File: src/rtl/alu_md.sv
// Registered ALU for the EX stage: single-cycle logic/arithmetic ops plus iterative
// shift-add multiply and restoring divide that produce a HI/LO result pair.
module alu_md #(
    parameter int WIDTH = 32
) (
    input  logic             clk,
    input  logic             reset,
    input  logic             start,
    input  logic [3:0]       aluCtr,
    input  logic [WIDTH-1:0] input1,
    input  logic [WIDTH-1:0] input2,
    output logic             ready,
    output logic             valid,
    output logic [WIDTH-1:0] aluRes,
    output logic [WIDTH-1:0] hi,
    output logic             zero,
    output logic             overflow,
    output logic             divZero
);

    localparam int CW = $clog2(WIDTH);

    typedef enum logic {
        IDLE,
        BUSY
    } state_t;

    state_t state, state_next;

    logic [CW-1:0]    count;
    logic             is_div;
    logic             neg_lo;
    logic             neg_hi;
    logic [WIDTH-1:0] acc_hi;
    logic [WIDTH-1:0] acc_lo;
    logic [WIDTH-1:0] opb;

    logic             accept;
    logic             multi_op;
    logic             div_op;
    logic             div_by_zero;
    logic             go_busy;
    logic             last_iter;
    logic             signed_op;
    logic             a_neg;
    logic             b_neg;
    logic [WIDTH-1:0] abs_a;
    logic [WIDTH-1:0] abs_b;

    logic [WIDTH-1:0] sum;
    logic [WIDTH-1:0] dif;
    logic [WIDTH-1:0] sc_res;
    logic             sc_ovf;

    logic [WIDTH:0]     add_sum;
    logic [WIDTH:0]     shifted;
    logic [WIDTH:0]     trial;
    logic [WIDTH-1:0]   next_hi;
    logic [WIDTH-1:0]   next_lo;
    logic [2*WIDTH-1:0] prod;
    logic [2*WIDTH-1:0] prod_fix;
    logic [WIDTH-1:0]   fin_hi;
    logic [WIDTH-1:0]   fin_lo;

    assign ready       = (state == IDLE);
    assign accept      = start && ready;
    assign multi_op    = (aluCtr[3:2] == 2'b10);
    assign div_op      = (aluCtr[3:1] == 3'b101);
    assign div_by_zero = div_op && (input2 == '0);
    assign go_busy     = accept && multi_op && !div_by_zero;
    assign last_iter   = (count == CW'(WIDTH - 1));

    // MIN negates to itself, which read unsigned is exactly its magnitude.
    assign signed_op = aluCtr[0];
    assign a_neg     = signed_op && input1[WIDTH-1];
    assign b_neg     = signed_op && input2[WIDTH-1];
    assign abs_a     = a_neg ? -input1 : input1;
    assign abs_b     = b_neg ? -input2 : input2;

    assign sum = input1 + input2;
    assign dif = input1 - input2;

    always_comb begin
        sc_res = '0;
        sc_ovf = 1'b0;
        case (aluCtr)
            4'b0000: sc_res = input1 & input2;
            4'b0001: sc_res = input1 | input2;
            4'b0011: sc_res = input1 ^ input2;
            4'b1100: sc_res = ~(input1 | input2);
            4'b0010: begin
                sc_res = sum;
                sc_ovf = (input1[WIDTH-1] == input2[WIDTH-1]) && (sum[WIDTH-1] != input1[WIDTH-1]);
            end
            4'b0110: begin
                sc_res = dif;
                sc_ovf = (input1[WIDTH-1] != input2[WIDTH-1]) && (dif[WIDTH-1] != input1[WIDTH-1]);
            end
            4'b0111: sc_res = {{(WIDTH-1){1'b0}}, ($signed(input1) < $signed(input2))};
            default: ;
        endcase
    end

    // acc_hi/acc_lo hold the running product for multiply and remainder/quotient for divide.
    always_comb begin
        add_sum = {1'b0, acc_hi} + (acc_lo[0] ? {1'b0, opb} : '0);
        shifted = {acc_hi, acc_lo[WIDTH-1]};
        trial   = shifted - {1'b0, opb};
        if (is_div) begin
            if (!trial[WIDTH]) begin
                next_hi = trial[WIDTH-1:0];
                next_lo = {acc_lo[WIDTH-2:0], 1'b1};
            end else begin
                next_hi = shifted[WIDTH-1:0];
                next_lo = {acc_lo[WIDTH-2:0], 1'b0};
            end
        end else begin
            next_hi = add_sum[WIDTH:1];
            next_lo = {add_sum[0], acc_lo[WIDTH-1:1]};
        end
    end

    always_comb begin
        prod     = {next_hi, next_lo};
        prod_fix = neg_lo ? -prod : prod;
        if (is_div) begin
            fin_lo = neg_lo ? -next_lo : next_lo;
            fin_hi = neg_hi ? -next_hi : next_hi;
        end else begin
            fin_lo = prod_fix[WIDTH-1:0];
            fin_hi = prod_fix[2*WIDTH-1:WIDTH];
        end
    end

    always_ff @(posedge clk) begin
        if (reset) state <= IDLE;
        else       state <= state_next;
    end

    always_comb begin
        state_next = state;
        case (state)
            IDLE:    if (go_busy) state_next = BUSY;
            BUSY:    if (last_iter) state_next = IDLE;
            default: state_next = IDLE;
        endcase
    end

    always_ff @(posedge clk) begin
        if (reset) begin
            count    <= '0;
            is_div   <= 1'b0;
            neg_lo   <= 1'b0;
            neg_hi   <= 1'b0;
            acc_hi   <= '0;
            acc_lo   <= '0;
            opb      <= '0;
            aluRes   <= '0;
            hi       <= '0;
            zero     <= 1'b0;
            overflow <= 1'b0;
            divZero  <= 1'b0;
            valid    <= 1'b0;
        end else begin
            valid <= 1'b0;
            if (state == IDLE && accept) begin
                if (go_busy) begin
                    count  <= '0;
                    is_div <= div_op;
                    neg_lo <= a_neg ^ b_neg;
                    neg_hi <= a_neg;
                    acc_hi <= '0;
                    acc_lo <= abs_a;
                    opb    <= abs_b;
                end else if (div_by_zero) begin
                    aluRes   <= '1;
                    hi       <= input1;
                    zero     <= 1'b0;
                    overflow <= 1'b0;
                    divZero  <= 1'b1;
                    valid    <= 1'b1;
                end else begin
                    aluRes   <= sc_res;
                    hi       <= '0;
                    zero     <= (sc_res == '0);
                    overflow <= sc_ovf;
                    divZero  <= 1'b0;
                    valid    <= 1'b1;
                end
            end else if (state == BUSY) begin
                acc_hi <= next_hi;
                acc_lo <= next_lo;
                count  <= count + CW'(1);
                if (last_iter) begin
                    aluRes   <= fin_lo;
                    hi       <= fin_hi;
                    zero     <= (fin_lo == '0);
                    overflow <= 1'b0;
                    divZero  <= 1'b0;
                    valid    <= 1'b1;
                end
            end
        end
    end

endmodule

File: config.mk
export PLATFORM = ihp-sg13g2
export DESIGN_NAME = alu_md
export DESIGN_NICKNAME = d
export VERILOG_FILES = /design/src/rtl/alu_md.sv
export SDC_FILE = /design/constraint.sdc
export NUM_CORES = 1
export LEC_CHECK = 0
export ABC_AREA = 1
export BUFFER_PORTS_ARGS = -buffer_cell sg13g2_buf_4
export CAP_MARGIN = 20
export CORE_MARGIN = 25
export CORE_UTILIZATION = 65
export DETAILED_ROUTE_END_ITERATION = 8
export HOLD_SLACK_MARGIN = 0.12
export PLACE_DENSITY = 0.95
export SLEW_MARGIN = 25
export SYNTH_ARGS = -nofsm -noshare
export SYNTH_HDL_FRONTEND = slang
export SYNTH_SLANG_ARGS = --single-unit
File: constraint.sdc
create_clock -name clk -period 7.3 [get_ports clk]
set_input_delay 0 -clock clk [delete_from_list [all_inputs] [get_ports clk]]
set_output_delay 0 -clock clk [all_outputs]
set_load 0.005 [all_outputs]
# ---- Yosys cells after proc, flatten, opt, wreduce, memory -nomap -nowiden
# Index checks and enable logic that the tools add are counted.
dict set report word_totals {
  regBits 173
  inputBits 71
}
dict set report classes {
  n_addsub 10
  magnitude_cmp 1
  eq_ne 15
  muxes 53
  bitwise_logic 6
  n_reduce_logical 19
}
# cell count
set ops {}
lappend ops {{$mux 32} 26}
lappend ops {{$pmux 32 s7} 1}
lappend ops {{$neg 32->32} 4}
lappend ops {{$logic_not 32->1} 3}
lappend ops {{$mux 64} 1}
lappend ops {{$neg 64->64} 1}
lappend ops {{$add 32x32->33} 1}
lappend ops {{$sub 33x32->33} 1}
lappend ops {{$add 32x32->32} 1}
lappend ops {{$and 32x32->32} 1}
lappend ops {{$lt 32x32->1} 1}
lappend ops {{$not 32->32} 1}
lappend ops {{$or 32x32->32} 1}
lappend ops {{$sub 32x32->32} 1}
lappend ops {{$xor 32x32->32} 1}
lappend ops {{$mux 1} 20}
lappend ops {{$mux 5} 3}
lappend ops {{$logic_and 1x1->1} 9}
lappend ops {{$eq 4x2->1 const B} 2}
lappend ops {{$eq 4x3->1 const B} 2}
lappend ops {{$add 5x1->5 const B} 1}
lappend ops {{$eq 5x5->1 const B} 1}
lappend ops {{$eq 4x1->1 const B} 1}
lappend ops {{$eq 4x4->1 const B} 1}
lappend ops {{other kinds (13)} 19}

# ---- Logic depth before layout (Yosys ltp)
# Gate-level depths: netlist (run 1).
dict set report depth {
  ltp_word 10
  depth_mapped 50
  mapped_depth_nobuf 48
}

# ---- Worst setup path after synthesis (run 1)
# Ideal clock, no wire load.
dict set report synth_timing {
  kind {reg-to-reg}
  startpoint {reg acc_hi[0]}
  endpoint {reg hi[24]}
  setup_ps 122
  t_arrival_ps 3101
  t_required_ps 7178
  path_slack_ps 4077
  path_stages_with_launch 47
  period_less_slack_ps 3223
  cell_sequence {dfrbpq_1 -> buf_16 -> inv_8 -> nand2_2 -> a21oi_2 -> inv_2 -> nand2_2 -> nand2_2 -> nand3_1 -> nand2_2 -> nand3_1 -> nand2_2 -> nand3_1 -> nand2_2 -> nand3_1 -> nand2_2 -> nand3_1 -> nand2_2 -> (+11 left out) -> nand3_1 -> buf_8 -> nand3_1 -> buf_4 -> a21oi_2 -> nand2_2 -> nor3_2 -> buf_8 -> nand2_2 -> nor2b_2 -> nor2_2 -> nor2_2 -> nand2_2 -> nor2_2 -> nand2_2 -> nand3_1 -> nand3_1 -> a21oi_2}
}
dict set report synth_via {
  elab_chain_cells 9
}
# item line_no
set synth_rtl {}
lappend synth_rtl {{from (decl)} 34} ;# logic [WIDTH-1:0] acc_hi;
lappend synth_rtl {{from (signal assigned)} 191} ;# acc_hi <= next_hi;
lappend synth_rtl {{$sub 33x32->33} 108} ;# trial = shifted - {1'b0, opb};
lappend synth_rtl {{$mux 1 / $mux 32 (equally long branches)} 110} ;# if (!trial[WIDTH]) begin
lappend synth_rtl {{$mux 32} 109} ;# if (is_div) begin
lappend synth_rtl {{$neg 64->64 / $neg 32->32 (equally long branches)} {125, 128}}
lappend synth_rtl {{$mux 64 / $mux 32 (equally long branches)} {125, 128}}
lappend synth_rtl {{$mux 32 (*)} 126} ;# if (is_div) begin
lappend synth_rtl {{$mux 32 (*)} 194} ;# if (last_iter) begin
lappend synth_rtl {{$mux 32 (*)} 190} ;# end else if (state == BUSY) begin
lappend synth_rtl {{$mux 32 (*)} 166} ;# if (state == IDLE && accept) begin
lappend synth_rtl {{to (signal assigned)} 177} ;# hi <= input1;
lappend synth_rtl {{to (signal assigned)} 196} ;# hi <= fin_hi;
lappend synth_rtl {{to (decl)} 15} ;# output logic [WIDTH-1:0] hi,
# Every way passes the cells marked *; elsewhere a longest branch is shown, timed or not. The select of a mux whose other input is x is not followed.
# A chain may end at the register's enable or synchronous reset.

# ---- Worst setup path in the final report (run 1)
dict set report layout_timing {
  startpoint {in input2[2]}
  endpoint {reg acc_hi[4]}
}
dict set report layout_via {
  elab_chain_cells 6
}
# item line_no
set layout_rtl {}
lappend layout_rtl {{from (decl)} 11} ;# input logic [WIDTH-1:0] input2,
lappend layout_rtl {{$logic_not 32->1} 69} ;# assign div_by_zero = div_op && (input2 == '0);
lappend layout_rtl {{$logic_and 1x1->1} 69}
lappend layout_rtl {{$logic_not 1->1} 70} ;# assign go_busy = accept && multi_op && !div_by_zero;
lappend layout_rtl {{$logic_and 1x1->1} 70}
lappend layout_rtl {{$ne 2x2->1 (no line)} n/a}
lappend layout_rtl {{$reduce_and 2->1 (no line)} n/a}
# Every way passes these cells.

==> results.cfg, run 1 <==
[setup_path]
path_delay_family = simple AND/OR/NAND/NOR gates
critPathKind = in -> reg
rrSetupSlack_ns = 2.72
critical_path_buf_inv_count = 11
r2r_end = hi[24]
cp_num_cells = 38
crit_path_start_kind = input port
cp_slowest_cell = dlygate4sd3_1
crit_top_cell = nor2_2
r2r_cells = 43
cp.arrival_ns = 4.96
end_kind = flip-flop
max_stage_delay_ns = 0.42
worstReg2RegStart = acc_hi[0]
cp_max_fo = 8
crit_required_ns = 7.56

[power_and_ir_drop]
switchingPower_mw = 0.938
p_sw_share_pct = 29.0
pwr-share-seq_pct = 43.1
ir_worst_vdd_v = 0.00195
leakage_nw = 1140
p_per_area_nw_per_um2 = 79.9
clkPwrFrac_pct = 31.3
p_comb_share_pct = 25.6
p_int_mw = 2.30

[yosys]
syn_inst = 3312
yosysWarnings = 1
ys.flop_type = dfrbpq_1
synth_seq_area_share_pct = 23.4
synth.avg_cell_area_um2 = 10.9
syn_area_um2 = 36100
synth_cell_types = 36
ys_seq_elements = 173

[detailed_routing]
num_vias = 26000
drt-total-wl_mm = 112
dr.pass1.iters = 6
postRouteAntennaNets = 0
wl_per_cell_um = 30.4
first_iter_violations = 3894
via_per_inst = 7.05
drcViolationCount = 0

[grt]
overflow = 0
grt_pass1_wl_mm = 166
grt_start_max_net_pins = 17
grtUsageTotal_pct = 17.5
antenna_found_initial = 0
grt_pass1_vias = 23205

[sta]
max_slew_margin_pct = 84.2
drv_slew = 0
fin_crit_sh_pct = 64.5
rsz0062_at_grt = false
max_freq_mhz = 213
period_minus_slack_ns = 4.71
max_slew.worst_pin.slew_ns = 0.397
hold_viol = 0
drv_fanout = 1
skew_ns = 0.0160
setup_viol = 0
setup_tns_ns = 0

[cts]
cts_buffers = 49
post-cts-setup-buffers = 0
clk_latency_ns = 0.39
htree_levels = 5
ctsResizeCount = 0
clock-sinks = 173
cts_buffer_depth = 3
cts_tree = built
cts_root_buf = buf_8
clk_pin_slew_ns = 0.03

[min_path]
holdPathEnd = opb[27]
whs_path_depth = 5
holdCritStartpoint = input2[27]
hold_class = in -> reg

[placement]
place.gp.congestion = 0.583
portBuffers = 139
hpwl_mm = 84.9
placed_cell_area_um2 = 37800

[floorplanning]
rows = 61
die_w_um = 286
chipHeight_um = 286
start_util_pct = 66.6
core_region_area_um2 = 54200
dieArea_um2 = 81700
taps = 0
io-pin-count = 140

[run_status]
status = finished, violations left
violations = fanout limit

[flow_run]
max_cap_violations = 0

[cells_and_area]
nets = 3745
drive_above_1_share_pct = 11.7
area_growth_pct = 12.2
final_area_um2 = 40500
-- worst min-delay path, stage by stage --
cell and delay, ns:
buf_4 0.08, inv_1 0.07, xnor2_1 0.12, o21ai_1 0.15, a21oi_1 0.07
-- how the worst max path moves through the flow --
| stage | end | startpoint | slack, ns |
|---|---|---|---|
| 2_1_floorplan | hi[24] | acc_hi[0] | 4.08 |
| 3_3_place_gp | hi[24] | acc_hi[0] | 3.29 |
| 3_5_place_dp | hi[24] | acc_hi[0] | 3.10 |
| 4_1_cts | hi[24] | acc_hi[0] | 2.98 |
| 5_1_grt | acc_hi[4] | input2[2] | 2.40 |
| 6_report | acc_hi[4] | input2[2] | 2.59 |
-- repair_timing --
action,4_1_cts,5_1_grt
endpoints found under the setup margin,0,0
hold buffers,70,0
endpoints found under the hold margin,122,0
-- registers in the layout, summed over array words and instances, names as in the netlist, 5 cells and up --
register,count
acc_hi,32
acc_lo,32
aluRes,32
count,5
hi,32
opb,32
-- layer usage --
layer	routed length (µm)	GRT usage, %	part of all wire (%)	vias up
Metal3	42200	23.5	38	3015
Metal1	-	-	-	11392
Metal2	45300	42.6	40	11356
Metal4	23300	6.53	21	237
Metal5	1290	0.173	1.2	-
-- layout make-up --
class	count	area (µm²)
Tie cell	173	1260
Clock buffer	49	1500
Sequential cell	173	8480
Antenna cell	2	10.9
Multi-Input combinational cell	2478	22400
Inverter	407	2320
Fill cell	2448	13700
Clock inverter	13	70.8
Timing Repair Buffer	392	4490
-- cell usage after synthesis (all sizes together) (48+ instances only) --
library cell	instances	area share (%)
nand2b	64	1.8
o21ai	299	7.5
nand3	217	5.4
nand2	651	14
dfrbpq	173	23
xnor2	102	4.1
inv	407	6.4
a21oi	435	11
nor2	413	8.9
buf	253	8.1
a22oi	48	1.4
nor2b	50	1.3
nor3	72	2.1
-- through the flow --
stage                     total power, mW  cells  worst slack (ns)  hold slack (ns)  utilization, %
after floorplan                      1.94   3484              4.08            0.155               -
after global placement               2.12   3553              3.29            0.189            69.7
after detailed placement             2.15   3553              3.10            0.190            69.7
after CTS                            3.18   3685              2.98            0.124            74.7
after global routing                 3.33   3685              2.40            0.152            74.7
final                                3.24   3687              2.59            0.178            74.8
-- cell usage in the layout (no fill, tap or decap) --
cell type,n
nor3_1,59
dlygate4sd3_1,70
nand2_2,99
nor2b_2,5
nand2b_1,53
nand3b_1,25
o21ai_1,299
buf_1,183
nor2_2,59
nor4_1,7
nand3_1,217
a21o_1,25
inv_2,41
buf_4,139
nor2_1,354
nor2b_1,45
nand2_1,552
xnor2_1,102
inv_4,3
nand2b_2,11
or2_1,3
inv_8,1
tiehi,173
antennanp,2
buf_16,16
a21oi_2,12
buf_8,33
a21oi_1,423
and3_1,9
a22oi_1,48
dfrbpq_1,173
nand4_1,8
inv_1,375
and2_1,17
a221oi_1,25
xor2_1,8
nor3_2,13
-- power by group through the flow --
stage          combinational (mW)  sequential [mW]  clock, mW
2_1_floorplan               0.550             1.39          0
3_3_place_gp                0.715             1.40          0
3_5_place_dp                0.744             1.41          0
4_1_cts                     0.781             1.40       1.00
5_1_grt                     0.885             1.40       1.05
6_report                    0.829             1.40       1.01
-- cells by family after synthesis --
family	after synthesis	synth area share (%)
AOI/OAI and AO/OA	832	21.9
xor gates and xnor gates	110	4.42
buffers and inverters	660	14.5
DFF	173	23.4
other	1	0.0201
and+or+nand+nor	1536	35.7
(Power assumes the default switching activity.)
==> run 2, diff against run 1 <==
ABC_AREA = 0   (was 1)
CORE_UTILIZATION = 58   (was 65)
PLACE_DENSITY = 0.9   (was 0.95)
clock period = 3.9 ns   (was 7.3 ns; I/O delays follow)
==> run 2 against run 1 <==
Net effect: the flow still finishes with violations (fanout limit); first-iteration DRC count down 0.98%; combinational power up 83%; routed wire length up 12%; critical path depth down 21; sequential share of layout area down 2.5 points; synthesized area up 15%; clock-buffer cell count unchanged; sequential power up 82%; final cell count up 6.2%; global-route usage down 2.0 points; worst setup slack worse by 2.4 ns; clock skew down 0.0048 ns.
==> results.cfg, run 2 <==
[cts]
cts_buffer_depth = 3
clk_latency_ns = 0.38
cts_root_buf = buf_8
clock-sinks = 173
cts_tree = built
cts_buffers = 49
clk_pin_slew_ns = 0.03
htree_levels = 5

[cells_and_area]
final_common_cell = nor2_1
drive_above_1_share_pct = 6.20
nets = 3977
final_cell_mix = nor2_1 (499), buf_1 (359), nand2_1 (296)
area_growth_pct = 10.6
antenna_cells = 0

[floorplanning]
core_region_area_um2 = 70700
io-pin-count = 140
die_w_um = 318
dieArea_um2 = 101000
rows = 70
chipHeight_um = 318
taps = 0
start_util_pct = 58.9

[detailed_routing]
wl_per_cell_um = 32.1
drt-total-wl_mm = 126
dr.pass1.iters = 7
num_vias = 28884
first_iter_violations = 3856
metal2_length_mm = 52.1
dr_wl_metal3_mm = 50.3
drcViolationCount = 0
dr_wl_metal4_mm = 22.3
via_per_inst = 7.37
postRouteAntennaNets = 0

[grt]
grt_start_max_net_pins = 17
grt_pass1_vias = 25512
grt_pass1_wl_mm = 185
antenna_found_initial = 0
overflow = 0
grtUsageTotal_pct = 15.5

[sta]
max_slew_margin_pct = 79.2
fin_crit_sh_pct = 96.0
drv_fanout = 1
hold_viol = 0
drv_slew = 0
period_minus_slack_ns = 3.74
max_slew.worst_pin.slew_ns = 0.523
rsz0062_at_grt = false
setup_viol = 0
skew_ns = 0.0112
max_freq_mhz = 267
worst_slack_ns = 0.157
setup_tns_ns = 0

[setup_path]
r2r_cells = 17
cp_max_fo = 8
r2r_end = hi[31]
critPathKind = reg -> reg
crit_required_ns = 4.14
rrSetupSlack_ns = 0.16
cp.arrival_ns = 3.98
crit_path_start_kind = flip-flop
end_kind = flip-flop
worstReg2RegStart = opb[12]

[min_path]
hold_class = in -> reg
whs_path_depth = 4
holdCritStartpoint = input1[8]
holdPathEnd = hi[8]

[run_status]
status = finished, violations left
violations = fanout limit

[yosys]
yosysTopAreaCell = dfrbpq_1
synth_top_cells_by_area = dfrbpq_1 (20%), nor2_1 (8.7%), o21ai_1 (6.4%)
synth_seq_area_share_pct = 20.4
yosysWarnings = 1
ys.flop_type = dfrbpq_1
synth_top_area_share_pct = 20.4
synth_cell_types = 40
synth_most_common_cell = nor2_1
synth.avg_cell_area_um2 = 11.6
ys_seq_elements = 173
synth_commonest_cells = nor2_1 (499), buf_1 (367), nand2_1 (296)
syn_area_um2 = 41600
syn_inst = 3600

[power_and_ir_drop]
p_int_mw = 4.29
clkPwrFrac_pct = 31.6
ir_worst_vdd_v = 0.00427
p_per_area_nw_per_um2 = 129
p_comb_share_pct = 25.5
switchingPower_mw = 1.65
leakage_nw = 1790
p_sw_share_pct = 27.7
pwr-share-seq_pct = 42.9

[placement]
place_ws_ns = 0.0868
place.gp.congestion = 0.600
hpwl_mm = 100
portBuffers = 139

[flow_run]
max_cap_violations = 0
-- run 2: cell families (layout without fill, tap and decap cells) --
logic type                count (synthesis)  count (layout)  share of synthesized area [%]
other                                     1             173                         0.0174
AOI/OAI and AO/OA                       899             899                           22.6
muxes                                    85              85                           3.70
xor gates and xnor gates                244             244                           8.51
DFF                                     173             173                           20.4
and+or+nand+nor                        1597            1597                           33.6
buffers and inverters                   601             746                           11.2
-- run 2: area by class of cell --
| type | instances | area, µm² |
|---|---|---|
| Clock inverter | 13 | 70.8 |
| Tie cell | 173 | 1260 |
| Fill cell | 3732 | 24700 |
| Timing Repair Buffer | 564 | 5610 |
| Multi-Input combinational cell | 2825 | 28500 |
| Clock buffer | 49 | 1500 |
| Sequential cell | 173 | 8480 |
| Inverter | 120 | 655 |
-- run 2: worst max path at each step --
stage,cells past startpoint,to,slack [ns],startpoint
final,17,hi[31],0.16,opb[12]
after global placement,18,hi[31],0.22,opb[6]
after global routing,19,hi[30],0.02,acc_hi[3]
after floorplan,23,hi[31],0.83,acc_hi[4]
after detailed placement,18,hi[31],0.09,opb[6]
after CTS,18,hi[30],0.09,opb[6]
-- run 2: through the flow --
stage                     hold WS, ns  std cells  instance area (µm²)  utilization (%)  total power, mW
after floorplan                 0.155       3772                42900                -             3.57
after global placement          0.156       3790                43500             61.5             3.93
after detailed placement        0.156       3790                43500             61.5             3.96
after CTS                       0.139       3900                45900             64.9             5.85
after global routing            0.178       3917                46100             65.1             6.13
final                           0.183       3917                46100             65.1             5.94
-- run 2: worst max-delay path, cell delays in order, from the launching register on --
cell	delay, ns
dfrbpq_1	0.24
buf_1	0.17
nand2b_1	0.11
and2_1	0.12
nand4_1	0.36
a221oi_1	0.30
nand2_1	0.28
nand2_1	0.10
a221oi_1	0.10
nor4_1	0.32
mux2_1	0.24
xnor2_1	0.10
mux2_1	0.22
nor3_1	0.19
nand4_1	0.20
nor4_1	0.21
mux2_1	0.21
nor4_1	0.13
-- run 2: power by group through the flow --
stage               clock (mW)  combinational [mW]  sequential, mW
CTS                       1.86                1.44            2.55
finish                    1.87                1.52            2.55
detailed placement           0                1.39            2.57
global placement             0                1.37            2.56
floorplan                    0                1.03            2.54
global route              1.95                1.62            2.55
-- run 2: per-layer routing --
layer   global-route usage [%]  up-vias  share of wire [%]
Metal1                       -    13014                  -
Metal2                    37.4    13046                 41
Metal3                    22.3     2650                 40
Metal4                    4.31      174                 18
Metal5                       0        -               0.81
-- run 2: repair_timing --
item                                    4_1_cts  5_1_grt
resized for setup                             0        1
hold buffers                                 48        0
endpoints found under the setup margin        0       30
hold endpoints to repair                     65        0
setup buffers                                 0       17
==> run 3, diff against run 2 <==
CORE_MARGIN = 17   (was 25)
==> run 3 against run 2 <==
Net effect: the flow still finishes with violations (fanout limit); clock-buffer cell count did not move; flip-flop and latch count stayed put; non-clock buffer count decreased by 11; worst setup slack gained 0.033 ns; core utilization down 0.21 points; largest power group unchanged; highest routed layer unchanged.
==> results.cfg, run 3 (synthesis results as in run 2) <==
[placement]
hpwl_mm = 99.3
dp_cells = 3789
place.gp.congestion = 0.629
portBuffers = 139
placed_cell_area_um2 = 43500

[sta]
hold_viol = 0
setup_tns_ns = 0
drv_slew = 0
max_slew.worst_pin.slew_ns = 0.498
skew_ns = 0.0181
max_freq_mhz = 270
period_minus_slack_ns = 3.71
hold_slack_ns = 0.140
fin_crit_sh_pct = 95.1
drv_fanout = 1
setup_viol = 0
max_slew_margin_pct = 80.1

[setup_path]
cp_num_cells = 19
cp_max_fo = 8
rrSetupSlack_ns = 0.19
crit_required_ns = 4.14
path_cells = nand2b_2, nand4_1, nor4_2, or4_1, nor2b_2, a221oi_1, buf_2, a21o_1, buf_2, buf_1, a21oi_1, mux2_1, a22oi_1, nand4_1, nor2_2, nand4_1, nor4_1, mux2_1, nor4_1
r2r_cells = 19
worstReg2RegStart = opb[6]
end_kind = flip-flop
max_stage_delay_ns = 0.26
path_delay_family = simple AND/OR/NAND/NOR gates
crit_top_cell = nand4_1
crit_path_start_kind = flip-flop
cp.arrival_ns = 3.95
r2r_end = hi[31]
cp_slowest_cell = dfrbpq_1
critical_path_buf_inv_count = 3
critPathKind = reg -> reg

[detailed_routing]
dr_wl_metal4_mm = 21.9
dr.pass1.iters = 5
first_iter_violations = 3454
via_per_inst = 7.31
num_vias = 28550
postRouteAntennaNets = 0
dr_wl_metal3_mm = 49.5
drt-total-wl_mm = 123
drcViolationCount = 0
wl_per_cell_um = 31.5
metal2_length_mm = 50.8

[cells_and_area]
nets = 3966
final_common_cell = nor2_1
drive_above_1_share_pct = 6.17
antenna_cells = 0
stdcell_count = 3906
final_cell_mix = nor2_1 (499), buf_1 (358), nand2_1 (296)
area_growth_pct = 10.3
final_area_um2 = 45900

[cts]
cts_buffers = 49
clk_latency_ns = 0.39
clock-sinks = 173
cts_root_buf = buf_8
htree_levels = 5
cts_tree = built
clk_pin_slew_ns = 0.03
cts_buffer_depth = 3

[floorplanning]
chipHeight_um = 302
rows = 70
core_region_area_um2 = 70700
start_util_pct = 58.9
io-pin-count = 140
die_w_um = 302
taps = 0
dieArea_um2 = 91200

[grt]
antenna_found_initial = 0
grtUsageTotal_pct = 17.2
grt_pass1_vias = 25731
grt_pass1_wl_mm = 183
overflow = 0
grt_start_max_net_pins = 17

[min_path]
holdPathEnd = opb[31]
whs_path_depth = 6
hold_class = in -> reg
holdCritStartpoint = input2[30]

[run_status]
violations = fanout limit
status = finished, violations left

[power_and_ir_drop]
leakage_nw = 1800
ir_worst_vdd_v = 0.00625
p_per_area_nw_per_um2 = 129

[flow_run]
max_cap_violations = 0
## run 3: final cells by class
| cell class | count | area (µm²) |
|---|---|---|
| Inverter | 120 | 655 |
| Sequential cell | 173 | 8480 |
| Timing Repair Buffer | 553 | 5450 |
| Fill cell | 3690 | 24800 |
| Tie cell | 173 | 1260 |
| Multi-Input combinational cell | 2825 | 28500 |
| Clock buffer | 49 | 1500 |
| Clock inverter | 13 | 70.8 |
## run 3: worst register-to-register path, stage delays in order, from the launching register on
cell	delay, ns
dfrbpq_1	0.26
nand2b_2	0.14
nand4_1	0.21
nor4_2	0.21
or4_1	0.22
nor2b_2	0.23
a221oi_1	0.12
buf_2	0.13
a21o_1	0.21
buf_2	0.15
buf_1	0.11
a21oi_1	0.09
mux2_1	0.23
a22oi_1	0.13
nand4_1	0.19
nor2_2	0.14
nand4_1	0.20
nor4_1	0.24
mux2_1	0.21
nor4_1	0.14
## run 3: power breakdown
part,internal [mW],switching [mW]
Sequential,2.50,0.0518
Combinational,0.562,0.945
Clock,1.23,0.637
Total,4.29,1.63
## run 3: repair_timing
| item | 4_1_cts | 5_1_grt |
|---|---|---|
| endpoints found under the hold margin | 63 | 0 |
| setup endpoints to repair | 0 | 25 |
| setup buffers | 0 | 13 |
| hold buffers | 42 | 0 |
| resized for setup | 0 | 4 |
## run 3: worst max path at each step
stage	from	endpoint
global placement	opb[6]	hi[26]
global route	acc_hi[3]	hi[31]
finish	opb[6]	hi[31]
floorplan	acc_hi[4]	hi[31]
detailed placement	opb[6]	hi[31]
CTS	opb[6]	hi[31]
## run 3: per-stage QoR
step / utilization [%] / worst slack (ns) / total power, mW
2_1_floorplan: - / 0.831 / 3.57
3_3_place_gp: 61.5 / 0.285 / 3.93
3_5_place_dp: 61.5 / 0.110 / 3.96
4_1_cts: 64.7 / 0.0339 / 5.83
5_1_grt: 64.9 / -0.0101 / 6.10
6_report: 64.9 / 0.190 / 5.92
## run 3: per-layer routing
| layer | track usage, % | vias to the layer above | part of all wire [%] |
|---|---|---|---|
| Metal1 | - | 12971 | - |
| Metal2 | 41.9 | 12813 | 41 |
| Metal3 | 24.9 | 2645 | 40 |
| Metal4 | 4.28 | 121 | 18 |
| Metal5 | 0.0341 | - | 0.65 |
